===== src/rtl/stack_unit.sv =====
// stack_unit: data stack for the stack CPU. Top-of-stack lives in a register,
// entries 1..depth-1 live in an array. One op per clock:
// PUSH/POP/DUP/SWAP/OVER/REPL/PICK. Reports depth, sticky error and code.
// Ports:
//   i_clock, i_reset_n      clock, async active-low reset
//   i_valid, i_op           op strobe and opcode
//   i_data, i_idx           PUSH/REPL operand, PICK index (0 = top)
//   i_clr_err               clear sticky error
//   o_top, o_next           entries 0 and 1, zero when absent
//   o_pick, o_pick_valid    PICK result and its one-cycle pulse
//   o_depth, o_empty, o_full
//   o_err, o_errcode        sticky error, 01 ovf / 10 udf / 11 bad index
module stack_unit #(
  parameter int unsigned WIDTH = 16,
  parameter int unsigned DEPTH = 16,
  localparam int unsigned SPW = $clog2(DEPTH)
) (
  input  logic             i_clock,
  input  logic             i_reset_n,
  input  logic             i_valid,
  input  logic [2:0]       i_op,
  input  logic [WIDTH-1:0] i_data,
  input  logic [SPW-1:0]   i_idx,
  input  logic             i_clr_err,
  output logic [WIDTH-1:0] o_top,
  output logic [WIDTH-1:0] o_next,
  output logic [WIDTH-1:0] o_pick,
  output logic             o_pick_valid,
  output logic [SPW:0]     o_depth,
  output logic             o_empty,
  output logic             o_full,
  output logic             o_err,
  output logic [1:0]       o_errcode
);

  localparam int unsigned DW = SPW + 1;

  localparam logic [2:0] OP_NOP  = 3'b000;
  localparam logic [2:0] OP_PUSH = 3'b001;
  localparam logic [2:0] OP_POP  = 3'b010;
  localparam logic [2:0] OP_DUP  = 3'b011;
  localparam logic [2:0] OP_SWAP = 3'b100;
  localparam logic [2:0] OP_OVER = 3'b101;
  localparam logic [2:0] OP_REPL = 3'b110;
  localparam logic [2:0] OP_PICK = 3'b111;

  localparam logic [1:0] ERR_NONE = 2'b00;
  localparam logic [1:0] ERR_OVF  = 2'b01;
  localparam logic [1:0] ERR_UDF  = 2'b10;
  localparam logic [1:0] ERR_IDX  = 2'b11;

  // Entry k (k >= 1) is stored at mem[depth-1-k]; addresses wrap modulo DEPTH.
  logic [WIDTH-1:0] mem [DEPTH];

  logic [DW-1:0]    depth_q, depth_d;
  logic [WIDTH-1:0] top_q, top_d;
  logic [WIDTH-1:0] pick_q;
  logic             pick_valid_q;
  logic             err_q, err_d;
  logic [1:0]       code_q, code_d;

  logic             has1_c, has2_c, full_c;
  logic [SPW-1:0]   entry1_addr_c, push_addr_c, pick_addr_c;
  logic [WIDTH-1:0] entry1_c, pick_data_c;
  logic [2:0]       op_c;
  logic             mem_we_c;
  logic [SPW-1:0]   mem_waddr_c;
  logic [WIDTH-1:0] mem_wdata_c;
  logic             pick_ld_c;
  logic [1:0]       err_code_c;

  // Occupancy decode and array addressing
  always_comb begin
    has1_c        = (depth_q != DW'(0));
    has2_c        = (depth_q >= DW'(2));
    full_c        = (depth_q == DW'(DEPTH));
    entry1_addr_c = SPW'(depth_q - DW'(2));
    push_addr_c   = SPW'(depth_q - DW'(1));
    pick_addr_c   = SPW'(depth_q - DW'(1) - DW'(i_idx));
    entry1_c      = mem[entry1_addr_c];
    pick_data_c   = (i_idx == SPW'(0)) ? top_q : mem[pick_addr_c];
    op_c          = i_valid ? i_op : OP_NOP;
  end

  // Op decode: legality, next stack state, array write, error class
  always_comb begin
    depth_d     = depth_q;
    top_d       = top_q;
    mem_we_c    = 1'b0;
    mem_waddr_c = push_addr_c;
    mem_wdata_c = top_q;
    pick_ld_c   = 1'b0;
    err_code_c  = ERR_NONE;
    case (op_c)
      OP_PUSH: begin
        if (full_c) err_code_c = ERR_OVF;
        else begin
          depth_d  = depth_q + DW'(1);
          top_d    = i_data;
          mem_we_c = has1_c;
        end
      end
      OP_POP: begin
        if (!has1_c) err_code_c = ERR_UDF;
        else begin
          depth_d = depth_q - DW'(1);
          top_d   = entry1_c;
        end
      end
      OP_DUP: begin
        if (!has1_c)     err_code_c = ERR_UDF;
        else if (full_c) err_code_c = ERR_OVF;
        else begin
          depth_d  = depth_q + DW'(1);
          mem_we_c = 1'b1;
        end
      end
      OP_SWAP: begin
        if (!has2_c) err_code_c = ERR_UDF;
        else begin
          top_d       = entry1_c;
          mem_we_c    = 1'b1;
          mem_waddr_c = entry1_addr_c;
        end
      end
      OP_OVER: begin
        if (!has2_c)     err_code_c = ERR_UDF;
        else if (full_c) err_code_c = ERR_OVF;
        else begin
          depth_d  = depth_q + DW'(1);
          top_d    = entry1_c;
          mem_we_c = 1'b1;
        end
      end
      OP_REPL: begin
        if (!has1_c) err_code_c = ERR_UDF;
        else         top_d = i_data;
      end
      OP_PICK: begin
        if (DW'(i_idx) >= depth_q) err_code_c = ERR_IDX;
        else                       pick_ld_c  = 1'b1;
      end
      default: ;
    endcase
  end

  // Sticky error: a new error wins over a simultaneous clear
  always_comb begin
    err_d  = err_q;
    code_d = code_q;
    if ((err_code_c != ERR_NONE) && (!err_q || i_clr_err)) begin
      err_d  = 1'b1;
      code_d = err_code_c;
    end else if (i_clr_err) begin
      err_d  = 1'b0;
      code_d = ERR_NONE;
    end
  end

  // Control and status registers
  always_ff @(posedge i_clock or negedge i_reset_n) begin
    if (!i_reset_n) begin
      depth_q      <= '0;
      top_q        <= '0;
      pick_q       <= '0;
      pick_valid_q <= 1'b0;
      err_q        <= 1'b0;
      code_q       <= ERR_NONE;
    end else begin
      depth_q      <= depth_d;
      top_q        <= top_d;
      pick_valid_q <= pick_ld_c;
      if (pick_ld_c) pick_q <= pick_data_c;
      err_q        <= err_d;
      code_q       <= code_d;
    end
  end

  // Entry array, not reset: masking hides stale contents
  always_ff @(posedge i_clock) begin
    if (mem_we_c) mem[mem_waddr_c] <= mem_wdata_c;
  end

  assign o_top        = has1_c ? top_q : '0;
  assign o_next       = has2_c ? entry1_c : '0;
  assign o_pick       = pick_q;
  assign o_pick_valid = pick_valid_q;
  assign o_depth      = depth_q;
  assign o_empty      = !has1_c;
  assign o_full       = full_c;
  assign o_err        = err_q;
  assign o_errcode    = code_q;

endmodule


===== config.mk =====
export PLATFORM = ihp-sg13g2
export DESIGN_NAME = stack_unit
export DESIGN_NICKNAME = d
export VERILOG_FILES = /design/src/rtl/stack_unit.sv
export SDC_FILE = /design/constraint.sdc
export NUM_CORES = 1
export LEC_CHECK = 0
export ABC_AREA = 1
export BUFFER_PORTS_ARGS = -buffer_cell sg13g2_buf_2
export CAP_MARGIN = 20
export CORE_AREA = 20 20 266 269
export DETAILED_ROUTE_END_ITERATION = 16
export DIE_AREA = 0 0 286 289
export GPL_ROUTABILITY_DRIVEN = 0
export PLACE_DENSITY_LB_ADDON = 0.25
export SETUP_SLACK_MARGIN = 0.5
export SYNTH_ARGS = -nofsm -noshare
export SYNTH_HDL_FRONTEND = slang
export SYNTH_SLANG_ARGS = --single-unit

===== constraint.sdc =====
create_clock -name i_clock -period 1.99 [get_ports i_clock]
set_input_delay 0.398 -clock i_clock [delete_from_list [all_inputs] [get_ports i_clock]]
set_output_delay 0.398 -clock i_clock [all_outputs]
set_load 0.1 [all_outputs]

==> results of run 1 <==
## worst reg2reg max path, stage by stage, from the launching register on
cell	delay (ns)
dfrbpq_2	0.20
nor2_2	0.07
buf_8	0.09
inv_4	0.03
nor2_2	0.04
buf_1	0.09
buf_2	0.09
inv_4	0.04
nor2_2	0.06
buf_2	0.10
nor2_2	0.11
inv_4	0.05
o21ai_1	0.25
a21o_2	0.24
buf_2	0.11
nand2_2	0.10
buf_8	0.13
buf_1	0.09
buf_1	0.08
o21ai_1	0.10
## cells by family after synthesis
logic type / share of synthesized area
muxes: 0.00388
and+or+nand+nor: 0.276
xor gates and xnor gates: 0.00443
DFF: 0.444
buffers and inverters: 0.0963
other: 0.000222
AOI/OAI and AO/OA: 0.175
## cells in the mapped netlist (13+ instances only)
cell type / count / area (µm²)
dfrbpq_1: 297 / 14500
nand2_1: 709 / 5150
buf_4: 47 / 682
nand2b_1: 97 / 880
a21o_1: 13 / 165
buf_8: 26 / 613
a21oi_1: 163 / 1480
o21ai_1: 432 / 3920
buf_2: 24 / 218
nand3_1: 210 / 1910
a22oi_1: 15 / 163
inv_1: 112 / 610
buf_1: 125 / 907
nor2_1: 96 / 697
## layout make-up
cell class	instances	area (µm²)	area share
clock buffers	50	2070	0.0436
clock inverters	1	5.44	0.000115
inverters	127	795	0.0167
multi-input cells	1790	15900	0.335
flip-flops and latches	297	14600	0.307
tie cells	256	1860	0.0391
repair buffers	659	12300	0.259
## where the power goes
part,switching [mW],total [mW],internal (mW)
Clock,1.92,5.24,3.32
Combinational,14.3,25.4,11.1
Sequential,1.35,12.6,11.2
Total,17.6,43.2,25.6
## stage by stage
stage	TNS (ns)	util	cells	power, mW	setup WS (ns)
after global placement	0	0.639	2960	31.4	0.0334
after CTS	-1.04	0.736	3119	40.1	-0.0952
after floorplan	0	-	2692	23.0	0.163
final	-36.26	0.786	3180	43.2	-0.348
after global routing	-50.34	0.786	3180	44.4	-0.397
after detailed placement	0	0.639	2960	31.8	0.00312
## sequential cells by signal, indices dropped and copies added, names as in the netlist
register      flops
mem             256
mem_wdata_c      16
o_pick           16
o_depth           5
o_errcode         2
o_err             1
o_pick_valid      1
## worst max-delay path by stage
stage,startpoint,end,cells after the start
after CTS,o_depth[0],o_next[9],11
after global routing,o_depth[1],o_next[13],12
after detailed placement,o_depth[1],mem_wdata_c[4],14
after floorplan,o_depth[1],o_next[14],13
final,o_depth[1],o_next[13],12
after global placement,o_depth[1],o_next[8],10
## what timing repair did
action / 4_1_cts / 5_1_grt
pin swaps: 141 / 60
setup buffers: 108 / 61
setup endpoints to repair: 333 / 334
hold buffers: 0 / 0
gates resized for setup: 390 / 298
## metal layers
layer | vias up | global-route usage | share of wire
Metal1 | 9490 | - | -
Metal2 | 10100 | 0.356 | 0.42
Metal3 | 2232 | 0.240 | 0.41
Metal4 | 85 | 0.0178 | 0.16
Metal5 | - | 0 | 0.0051
==> summary.log, run 1 <==
[sta] final setup vio count 289
[run_status] violations in the final reports setup timing
[final_layout] fraction of layout cells with a size suffix above 1 0.236
[routing] Initial DRT Pass Iterations 5
[setup_path] critical path data arrival time 1.94 ns
[clocking] clock tree from TritonCTS built
[setup_path] crit path launch type register
[clocking] Clock Pin Slew Worst Setup and Hold Paths 0.03 ns
[sta] pins over their fanout limit 0
[sta] Final Hold Viols 0
[setup_path] category of the most critical setup path register to output port
[synthesis] Post-Syn Instances 2,437
[routing] Metal3 WL 46,100 µm
[synthesis] Avg Synthesized Cell Area 13.4 µm²
[synthesis] sequential fraction of the synthesis area 0.444
[setup_path] delay of the slowest cell on the worst path 0.20 ns
[global_routing] initial antenna violation count 0
[die] floorplan die area 82,700 µm²
[synthesis] synthesized flop and latch total 297
[worst_hold_path] hold path cells 2
[global_routing] gr ovfl total 0
[routing] Metal2 Routed Length 47,600 µm
[power] worst ir drop on vdd 20.2 mV
[sta] RSZ-0062 raised after global routing true
[worst_hold_path] hold wc startpoint mem[2][6]
[final_layout] cell area after layout 47,500 µm²
[clocking] Max Buffers Root-to-Sink 3
[clocking] CTS root buf buf_8
[setup_path] R2R Path Start o_depth[1]
[synthesis] count of warnings emitted by yosys 1
[placed_design] Area after DPL 38,600 µm²
[setup_path] FF-to-FF path depth 19
[final_layout] most frequent standard cell in the layout excluding fill and tap cells nand2_1
[clocking] # clock sinks 297
[clocking] number of CTS-inserted buffers 47
[global_routing] overall routing resource usage 0.150
[sta] highest achievable clock rate 0.428 GHz
[power] Pwr per Cell Area 910 nW/µm²
[routing] mean number of vias per cell 6.90
[synthesis] predominant post-synthesis flop cell dfrbpq_1
[global_routing] pin count of the biggest net entering global routing 9
[setup_path] Req. time, crit path 1.59 ns
[sta] final worst path period share 1.17
[routing] antenna-violating nets left 0
[sta] Worst Skew 0.0190 ns
[setup_path] largest fanout of any net on the critical path 8
[worst_hold_path] Worst Hold Endpoint mem[2][6]
[setup_path] cell with the largest stage delay on the worst path dfrbpq_2
[clocking] latest clock arrival within the worst-skew pair 0.33 ns
[die] placeable core region 60,400 µm²
[setup_path] Crit path max-delay family buffers and inverters
[sta] Max Slew Vio Count 0
[die] placement row count 65
[sta] worst hold margin 0.285 ns
[routing] Avg WL per Cell 35.5 µm
[clocking] Clock H-tree levels 3
[die] x dimension of the die 286 µm
[die] number of tap cells inserted 0
[final_layout] commonest non-fill, non-tap cells in the layout nand2_1 (575), o21ai_1 (432), dfrbpq_1 (293)
[sta] headroom to the max-slew limit 0.790
[die] ports placed on the boundary 86
[run] max-capacitance violation count 0
[die] floorplan die height 289 µm
[placed_design] Detailed Place HPWL 71,100 µm
[placed_design] PortBufs 85
[global_routing] global-route wire length before repair 142,000 µm
[sta] final critical-path required period 2.34 ns
[routing] DR DRC count 0
[synthesis] Yosys cell types 31
[sta] final worst-path setup slack -0.348 ns
[sta] slew at the pin with the worst max-slew slack 0.526 ns
[run_status] outcome finished with violations
[synthesis] total standard cell area after synthesis 32,800 µm²
[final_layout] number of antenna cells inserted 0
[power] Static Leakage 1350 nW
[setup_path] cell chain of the critical path buf_4 -> inv_4 -> buf_1 -> a21oi_1 -> o21ai_1 -> a21oi_1 -> nor2_1 -> nand2_1 -> o21ai_1 -> buf_2 -> nor2_2 -> buf_16
[final_layout] Nets 3,205
[routing] routed via count 21.9k
[setup_path] critical path buffer and inverter count 5
[worst_hold_path] path class of the lowest-slack min-delay path register to register
[setup_path] critical path endpoint category output port
[final_layout] FILL cells 2,094
[routing] DRT Wirelength 113,000 µm
[routing] Detail Route Metal4 WL 18,500 µm
[global_routing] number of global-route vias before repair 18.7k
[die] Initial Utilization 0.542
[setup_path] worst reg2reg setup slack -0.24 ns
[routing] DRC marker count from the first detailed-route iteration 2,712
[final_layout] area added between synthesis and finish 45.0%
[setup_path] capture instance of the worst register-to-register path mem[12][8]
(Power assumes the default switching activity.)
==> run 2: changes to the inputs <==
--- a/config.mk
+++ b/config.mk
@@ -17,3 +17,4 @@
 export SYNTH_ARGS = -nofsm -noshare
 export SYNTH_HDL_FRONTEND = slang
 export SYNTH_SLANG_ARGS = --single-unit
+export TNS_END_PERCENT = 10
==> summary.log, run 2 (synthesized netlist as in run 1, its figures left out) <==
[run_status] outcome finished with violations
[run_status] violations in the final reports setup timing
[global_routing] initial antenna violation count 0 [unchanged]
[placed_design] worst slack after detailed placement -0.0725 ns [-0.0756 ns]
[clocking] Clock H-tree levels 3 [unchanged]
[routing] routed via count 20.9k [-4.6%]
[clocking] latest clock arrival within the worst-skew pair 0.32 ns [about the same]
[placed_design] Detailed Place HPWL 72,400 µm [+1.8%]
[clocking] clock tree from TritonCTS built
[sta] Sum Neg Setup Slack -40.88 ns [-4.62 ns]
[clocking] CTS root buf buf_8
[sta] final worst path period share 1.15 [-0.0256]
[sta] final setup vio count 296 [+2.4%]
[final_layout] cell area after layout 46,000 µm² [-3.0%]
[routing] Metal3 WL 44,200 µm [-4.0%]
[power] Static Leakage 1370 nW [+1.2%]
[power] clock power share 0.125 [+0.004]
[setup_path] critical path data arrival time 1.89 ns [-0.05 ns]
[sta] final critical-path required period 2.29 ns [-0.0509 ns]
[power] Pwr per Cell Area 905 nW/µm² [-0.52%]
[sta] highest achievable clock rate 0.437 GHz [+2.2%]
[placed_design] PortBufs 85 [unchanged]
[placed_design] Area after DPL 38,700 µm² [+0.40%]
[sta] RSZ-0062 raised after global routing true
[global_routing] overall routing resource usage 0.155 [+0.00508]
[setup_path] crit path launch type register
[sta] pins over their fanout limit 0 [unchanged]
[power] internal power consumption 24.8 mW [-3.5%]
[power] worst ir drop on vdd 28.3 mV [+40%]
[routing] DRC marker count from the first detailed-route iteration 2,197 [-19%]
[routing] Avg WL per Cell 33.8 µm [-4.7%]
[power] logic gate share of total power 0.573 [-0.015]
[clocking] number of CTS-inserted buffers 47 [unchanged]
[global_routing] global-route wire length before repair 147,000 µm [+3.2%]
[final_layout] commonest non-fill, non-tap cells in the layout nand2_1 (593), o21ai_1 (432), dfrbpq_1 (293)
[placed_design] number of placed instances with taps included 2,964 [+0.14%]
[clocking] Clock Pin Slew Worst Setup and Hold Paths 0.03 ns [about the same]
[setup_path] largest fanout of any net on the critical path 5 [-3]
[sta] Max Slew Vio Count 0 [unchanged]
[final_layout] FILL cells 2,372 [+13%]
[routing] DR DRC count 0 [unchanged]
[routing] DRT Wirelength 106,000 µm [-5.8%]
[final_layout] Nets 3,166 [-1.2%]
[power] NetSw 16.9 mW [-3.6%]
[global_routing] number of global-route vias before repair 19.0k [+1.7%]
[final_layout] fraction of layout cells with a size suffix above 1 0.220 [-0.0159]
[sta] slew at the pin with the worst max-slew slack 0.398 ns [-0.128 ns]
[die] Initial Utilization 0.542 [unchanged]
[final_layout] number of antenna cells inserted 0 [unchanged]
[die] number of tap cells inserted 0 [unchanged]
[final_layout] most frequent standard cell in the layout excluding fill and tap cells nand2_1
[routing] Detail Route Metal4 WL 15,900 µm [-14%]
[sta] worst hold margin 0.285 ns [-0.00000700 ns]
[setup_path] Req. time, crit path 1.59 ns [about the same]
[die] floorplan die height 289 µm [unchanged]
[power] sequential group share of total power 0.302 [+0.011]
[sta] final worst-path setup slack -0.297 ns [+0.0509 ns]
[final_layout] register with the highest flop count mem
[routing] mean number of vias per cell 6.66 [-3.4%]
[routing] antenna-violating nets left 0 [unchanged]
[global_routing] pin count of the biggest net entering global routing 9 [unchanged]
[sta] Final Hold Viols 0 [unchanged]
[worst_hold_path] path class of the lowest-slack min-delay path register to register
[sta] Worst Skew 0.0184 ns [-0.000637 ns]
[die] ports placed on the boundary 86 [unchanged]
[final_layout] area added between synthesis and finish 40.6%
[clocking] hold buffer count at CTS 0 [unchanged]
[run] max-capacitance violation count 0 [unchanged]
[setup_path] category of the most critical setup path register to output port
[final_layout] number of flip-flops in the largest register 256 [unchanged]
[clocking] # clock sinks 297 [unchanged]
[clocking] Max Buffers Root-to-Sink 3 [unchanged]
[power] Switching Share 0.406 [about the same]
[global_routing] gr ovfl total 0 [unchanged]
[die] floorplan die area 82,700 µm² [unchanged]
[die] placeable core region 60,400 µm² [unchanged]
[final_layout] Layout Cells excl Fill 3,141 [-1.2%]
[routing] Metal2 Routed Length 44,800 µm [-6.0%]
[routing] Initial DRT Pass Iterations 8 [+3]
[setup_path] critical path endpoint category output port
[die] x dimension of the die 286 µm [unchanged]
[sta] headroom to the max-slew limit 0.841 [+0.0512]
[die] placement row count 65 [unchanged]
==> run 2: changes by cell type in the layout (fill, tap and decap cells not counted), sizes merged <==
cell	before	now
buf	709	670
==> run 2: timing repair <==
| action | 4_1_cts | 5_1_grt |
|---|---|---|
| setup buffers | 86 | 40 |
| gates resized for setup | 466 | 83 |
| setup endpoints to repair | 334 | 334 |
| pin swaps | 116 | 68 |
==> run 2: layout make-up <==
cell class / instances / area (µm²) / share of cell area
timing repair buffer: 620 / 11000 / 0.239
clock inverter: 1 / 5.44 / 0.000118
clock buffer: 50 / 2070 / 0.0450
tie: 256 / 1860 / 0.0403
sequential: 297 / 14600 / 0.316
inverter: 127 / 777 / 0.0169
multi-input combinational: 1790 / 15800 / 0.343
==> run 2: path summary, 6_finish.rpt <==
| check | start | slack [ns] | end | depth (start not counted) |
|---|---|---|---|---|
| setup / recovery | o_depth[1] | -0.30 | o_next[8] | 12 |
| setup reg to reg | o_depth[1] | -0.27 | mem[5][15] | 18 |
| min in group asynchronous | i_reset_n | 0.34 | mem_wdata_c[15] | 1 |
| max in group asynchronous | i_reset_n | 1.06 | o_pick[0] | 3 |
| hold / removal | mem[10][3] | 0.29 | mem[10][3] | 2 |
| hold reg to reg | mem[10][3] | 0.29 | mem[10][3] | 2 |
==> run 2: power by group through the flow <==
| stage | clock network, mW | logic [mW] | registers (mW) |
|---|---|---|---|
| after detailed placement | 0 | 19.3 | 12.5 |
| after global routing | 5.38 | 24.8 | 12.7 |
| after global placement | 0 | 19.0 | 12.4 |
| after floorplan | 0 | 10.2 | 12.7 |
| after CTS | 5.14 | 22.0 | 12.5 |
| final | 5.21 | 23.9 | 12.6 |
==> run 2: per-stage QoR <==
step | total power [mW] | utilization
after detailed placement | 31.7 | 0.641
final | 41.7 | 0.763
after floorplan | 23.0 | -
after global placement | 31.3 | 0.641
after global routing | 42.9 | 0.763
after CTS | 39.6 | 0.749
==> run 2: routing by layer <==
metal | share of wire | track usage | vias to the layer above
Metal2 | 0.42 | 0.355 | 9560
Metal5 | 0.012 | 0.00105 | -
Metal4 | 0.15 | 0.0375 | 151
Metal1 | - | - | 9384
Metal3 | 0.42 | 0.243 | 1826
==> run 2: worst max-delay path, cell delays in order (launching register included) <==
cell	delay (ns)
dfrbpq_2	0.20
nor2_2	0.17
nor2_2	0.09
nor2_2	0.23
inv_4	0.09
buf_8	0.10
buf_16	0.08
a21oi_2	0.07
o21ai_1	0.07
o21ai_1	0.16
buf_2	0.15
nor2_2	0.06
buf_16	0.09
==> run 3: changes to the inputs <==
--- a/config.mk
+++ b/config.mk
@@ -5,14 +5,14 @@
 export SDC_FILE = /design/constraint.sdc
 export NUM_CORES = 1
 export LEC_CHECK = 0
-export ABC_AREA = 1
+export ABC_AREA = 0
 export BUFFER_PORTS_ARGS = -buffer_cell sg13g2_buf_2
 export CAP_MARGIN = 20
-export CORE_AREA = 20 20 266 269
+export CORE_AREA = 20 20 261 264
 export DETAILED_ROUTE_END_ITERATION = 16
-export DIE_AREA = 0 0 286 289
+export DIE_AREA = 0 0 281 284
 export GPL_ROUTABILITY_DRIVEN = 0
-export PLACE_DENSITY_LB_ADDON = 0.25
+export PLACE_DENSITY = 0.74
 export SETUP_SLACK_MARGIN = 0.5
 export SYNTH_ARGS = -nofsm -noshare
 export SYNTH_HDL_FRONTEND = slang
==> summary.log, run 3 <==
[final_layout] number of flip-flops in the largest register 256 [unchanged]
[die] ports placed on the boundary 86 [unchanged]
[routing] Detail Route Metal4 WL 5270 µm [-67%]
[sta] pins over their fanout limit 0 [unchanged]
[clocking] Clock H-tree levels 3 [unchanged]
[sta] final critical-path required period 2.10 ns [-0.183 ns]
[final_layout] most frequent standard cell in the layout excluding fill and tap cells mux2_1
[synthesis] Yosys cell types 40 [+29%]
[global_routing] number of global-route vias before repair 13.5k [-29%]
[setup_path] cell with the largest stage delay on the worst path dfrbpq_2
[global_routing] global-route wire length before repair 109,000 µm [-26%]
[sta] headroom to the max-slew limit 0.873 [+0.0321]
[sta] Final Hold Viols 0 [unchanged]
[setup_path] CP dominant cell by count buf_1
[synthesis] leading cell types by count after synthesis mux2_1 (386), dfrbpq_1 (297), mux4_1 (72), o21ai_1 (72)
[power] internal power consumption 25.8 mW [+4.4%]
[die] number of tap cells inserted 0 [unchanged]
[sta] Max Slew Vio Count 0 [unchanged]
[placed_design] Detailed Place HPWL 55,900 µm [-23%]
[routing] Initial DRT Pass Iterations 4 [-4]
[die] floorplan die height 284 µm [-1.7%]
[synthesis] ranking of synthesized cells by area dfrbpq_1 (46%), mux2_1 (22%), mux4_1 (8.7%)
[clocking] Clock Pin Slew Worst Setup and Hold Paths 0.03 ns [about the same]
[synthesis] sequential fraction of the synthesis area 0.459 [+0.0152]
[global_routing] gr ovfl total 0 [unchanged]
[die] Initial Utilization 0.553 [+0.0106]
[die] floorplan die area 79,800 µm² [-3.4%]
[sta] final setup vio count 15 [-95%]
[power] sequential group share of total power 0.339 [+0.037]
[synthesis] Avg Synthesized Cell Area 21.6 µm² [+61%]
[setup_path] delay of the slowest cell on the worst path 0.23 ns [about the same]
[run_status] violations in the final reports setup timing
[final_layout] number of antenna cells inserted 0 [unchanged]
[synthesis] predominant post-synthesis flop cell dfrbpq_1
[placed_design] PortBufs 85 [unchanged]
[global_routing] pin count of the biggest net entering global routing 9 [unchanged]
[synthesis] synthesized flop and latch total 297 [unchanged]
[run_status] outcome finished with violations
[synthesis] most repeated cell in the gate-level netlist after synthesis mux2_1
[global_routing] initial antenna violation count 0 [unchanged]
[final_layout] commonest non-fill, non-tap cells in the layout mux2_1 (385), dfrbpq_1 (292), tiehi (256)
[final_layout] FILL cells 2,209 [-6.9%]
[worst_hold_path] path class of the lowest-slack min-delay path register to register
[run] max-capacitance violation count 0 [unchanged]
[sta] final worst path period share 1.06 [-0.0919]
[die] x dimension of the die 281 µm [-1.7%]
[power] Pwr per Cell Area 936 nW/µm² [+3.4%]
[setup_path] critical path buffer and inverter count 3 [-2]
[power] clock power share 0.131 [+0.006]
[clocking] CTS root buf buf_8
[worst_hold_path] hold path cells 2 [unchanged]
[final_layout] final core utilization 0.726 [-0.0363]
[routing] DRT Wirelength 78,400 µm [-26%]
[synthesis] cell type with the largest total area after synthesis dfrbpq_1
[sta] highest achievable clock rate 0.475 GHz [+8.7%]
[routing] DRC marker count from the first detailed-route iteration 1,009 [-54%]
[power] Static Leakage 1410 nW [+3.5%]
[clocking] number of CTS-inserted buffers 47 [unchanged]
[routing] DR DRC count 0 [unchanged]
[power] logic gate share of total power 0.530 [-0.043]
[final_layout] register with the highest flop count mem
[setup_path] category of the most critical setup path register to output port
[setup_path] Req. time, crit path 1.59 ns [about the same]
[power] worst ir drop on vdd 16.0 mV [-43%]
[sta] slew at the pin with the worst max-slew slack 0.317 ns [-0.0805 ns]
[setup_path] critical path data arrival time 1.71 ns [-0.18 ns]
[final_layout] Nets 2,057 [-35%]
[setup_path] cell count along the critical path 8 [-4]
[power] NetSw 13.1 mW [-23%]
[setup_path] critical path endpoint category output port
[setup_path] crit path launch type register
[routing] Metal3 WL 34,300 µm [-23%]
[clocking] latest clock arrival within the worst-skew pair 0.31 ns [about the same]
[sta] RSZ-0062 raised after global routing true
[routing] Avg WL per Cell 38.6 µm [+14%]
[sta] Sum Neg Setup Slack -1.05 ns [+39.83 ns]
[setup_path] cell chain of the critical path o21ai_1 -> and2_2 -> buf_1 -> buf_1 -> a21oi_1 -> a22oi_1 -> nor2b_2 -> buf_16
[clocking] # clock sinks 297 [unchanged]
[sta] final worst-path setup slack -0.114 ns [+0.183 ns]
[synthesis] count of warnings emitted by yosys 1 [unchanged]
[synthesis] Post-Syn Instances 1,467 [-40%]
[clocking] clock tree from TritonCTS built
[routing] antenna-violating nets left 0 [unchanged]
[final_layout] total area of multi-input combinational cells 15,200 µm² [-3.7%]
[global_routing] overall routing resource usage 0.120 [-0.0359]
[die] placeable core region 57,300 µm² [-5.2%]
[die] placement row count 63 [-3.1%]
[power] Switching Share 0.336 [-0.0699]
[routing] mean number of vias per cell 6.84 [+2.7%]
[clocking] Max Buffers Root-to-Sink 3 [unchanged]
[sta] Worst Skew 0.0137 ns [-0.00473 ns]
[synthesis] share of the synthesized area in the top cell type 0.459 [+0.0152]
[final_layout] fraction of layout cells with a size suffix above 1 0.219 [-0.00149]
[final_layout] area added between synthesis and finish 31.3%
[synthesis] total standard cell area after synthesis 31,700 µm² [-3.3%]
[final_layout] sequential cell area 14,600 µm² [about the same]
[routing] routed via count 13.9k [-34%]
[routing] Metal2 Routed Length 38,900 µm [-13%]
[setup_path] largest fanout of any net on the critical path 7 [+2]
[setup_path] FF-to-FF path depth 21 [+3]
[power] power consumption 38.9 mW [-6.6%]
[setup_path] Crit path max-delay family simple AND/OR/NAND/NOR gates
run 3: layout make-up:
cell class | count | share of cell area
multi-input combinational | 979 | 0.365
sequential | 297 | 0.350
timing repair buffer | 437 | 0.188
clock buffer | 50 | 0.0498
tie | 256 | 0.0447
inverter | 12 | 0.00170
clock inverter | 1 | 0.000131
run 3: cells by family after synthesis:
family	synth area share
AND/OR/NAND/NOR	0.0923
flip-flops	0.459
other	0.000229
multiplexers	0.308
XOR/XNOR	0.00687
buffers and inverters	0.0714
AO/OA/AOI/OAI	0.0614
run 3: stage by stage:
stage / instances / instance area (µm²) / setup WS, ns / hold WS (ns)
after floorplan: 1722 / 34300 / 0.114 / 0.307
after global placement: 1879 / 36100 / -0.00538 / 0.291
after detailed placement: 1879 / 36100 / -0.0397 / 0.290
after CTS: 1987 / 39300 / -0.140 / 0.294
after global routing: 2032 / 41600 / -0.217 / 0.292
final: 2032 / 41600 / -0.114 / 0.299
run 3: final timing paths:
| check | from | end | slack [ns] |
|---|---|---|---|
| min in group asynchronous | i_reset_n | o_pick[6] | 0.39 |
| min reg2reg | o_errcode[1] | o_errcode[1] | 0.30 |
| min | o_errcode[1] | o_errcode[1] | 0.30 |
| max reg2reg | o_depth[0] | mem_wdata_c[5] | -0.09 |
| max | o_depth[1] | o_next[8] | -0.11 |
| max in group asynchronous | i_reset_n | mem_wdata_c[11] | 1.17 |
run 3: what timing repair did:
| item | CTS | global route |
|---|---|---|
| setup buffers | 57 | 45 |
| endpoints found under the hold margin | 0 | 0 |
| pin swaps | 22 | 95 |
| resized for setup | 92 | 217 |
| hold buffers | 0 | 0 |
| endpoints found under the setup margin | 333 | 333 |
run 3: worst register-to-register path, stage by stage, from the launching register on:
cell and delay (ns):
dfrbpq_2 0.23, buf_8 0.11, buf_16 0.08, buf_16 0.07
mux4_1 0.24, a21oi_2 0.09, a21oi_2 0.04, nor2_2 0.06
a221oi_1 0.06, buf_1 0.11, buf_1 0.07, buf_2 0.07
buf_1 0.06, buf_1 0.06, buf_1 0.06, buf_1 0.06
buf_1 0.07, buf_2 0.07, buf_1 0.06, buf_1 0.06
mux2_1 0.12, mux2_1 0.11
run 3: power groups by stage:
stage          combinational [mW]  clock, mW  sequential, mW
5_1_grt                      21.4       5.33            13.4
3_5_place_dp                 17.4          0            13.2
2_1_floorplan                11.5          0            13.2
6_report                     20.6       5.12            13.2
4_1_cts                      18.4       5.11            13.1
3_3_place_gp                 17.1          0            13.1
run 3: routing by layer:
layer / vias up / GRT usage / part of all wire
Metal1: 6533 / - / -
Metal2: 6692 / 0.292 / 0.50
Metal3: 667 / 0.192 / 0.44
Metal4: 12 / 0.00586 / 0.067
Metal5: - / 0 / 0.00074
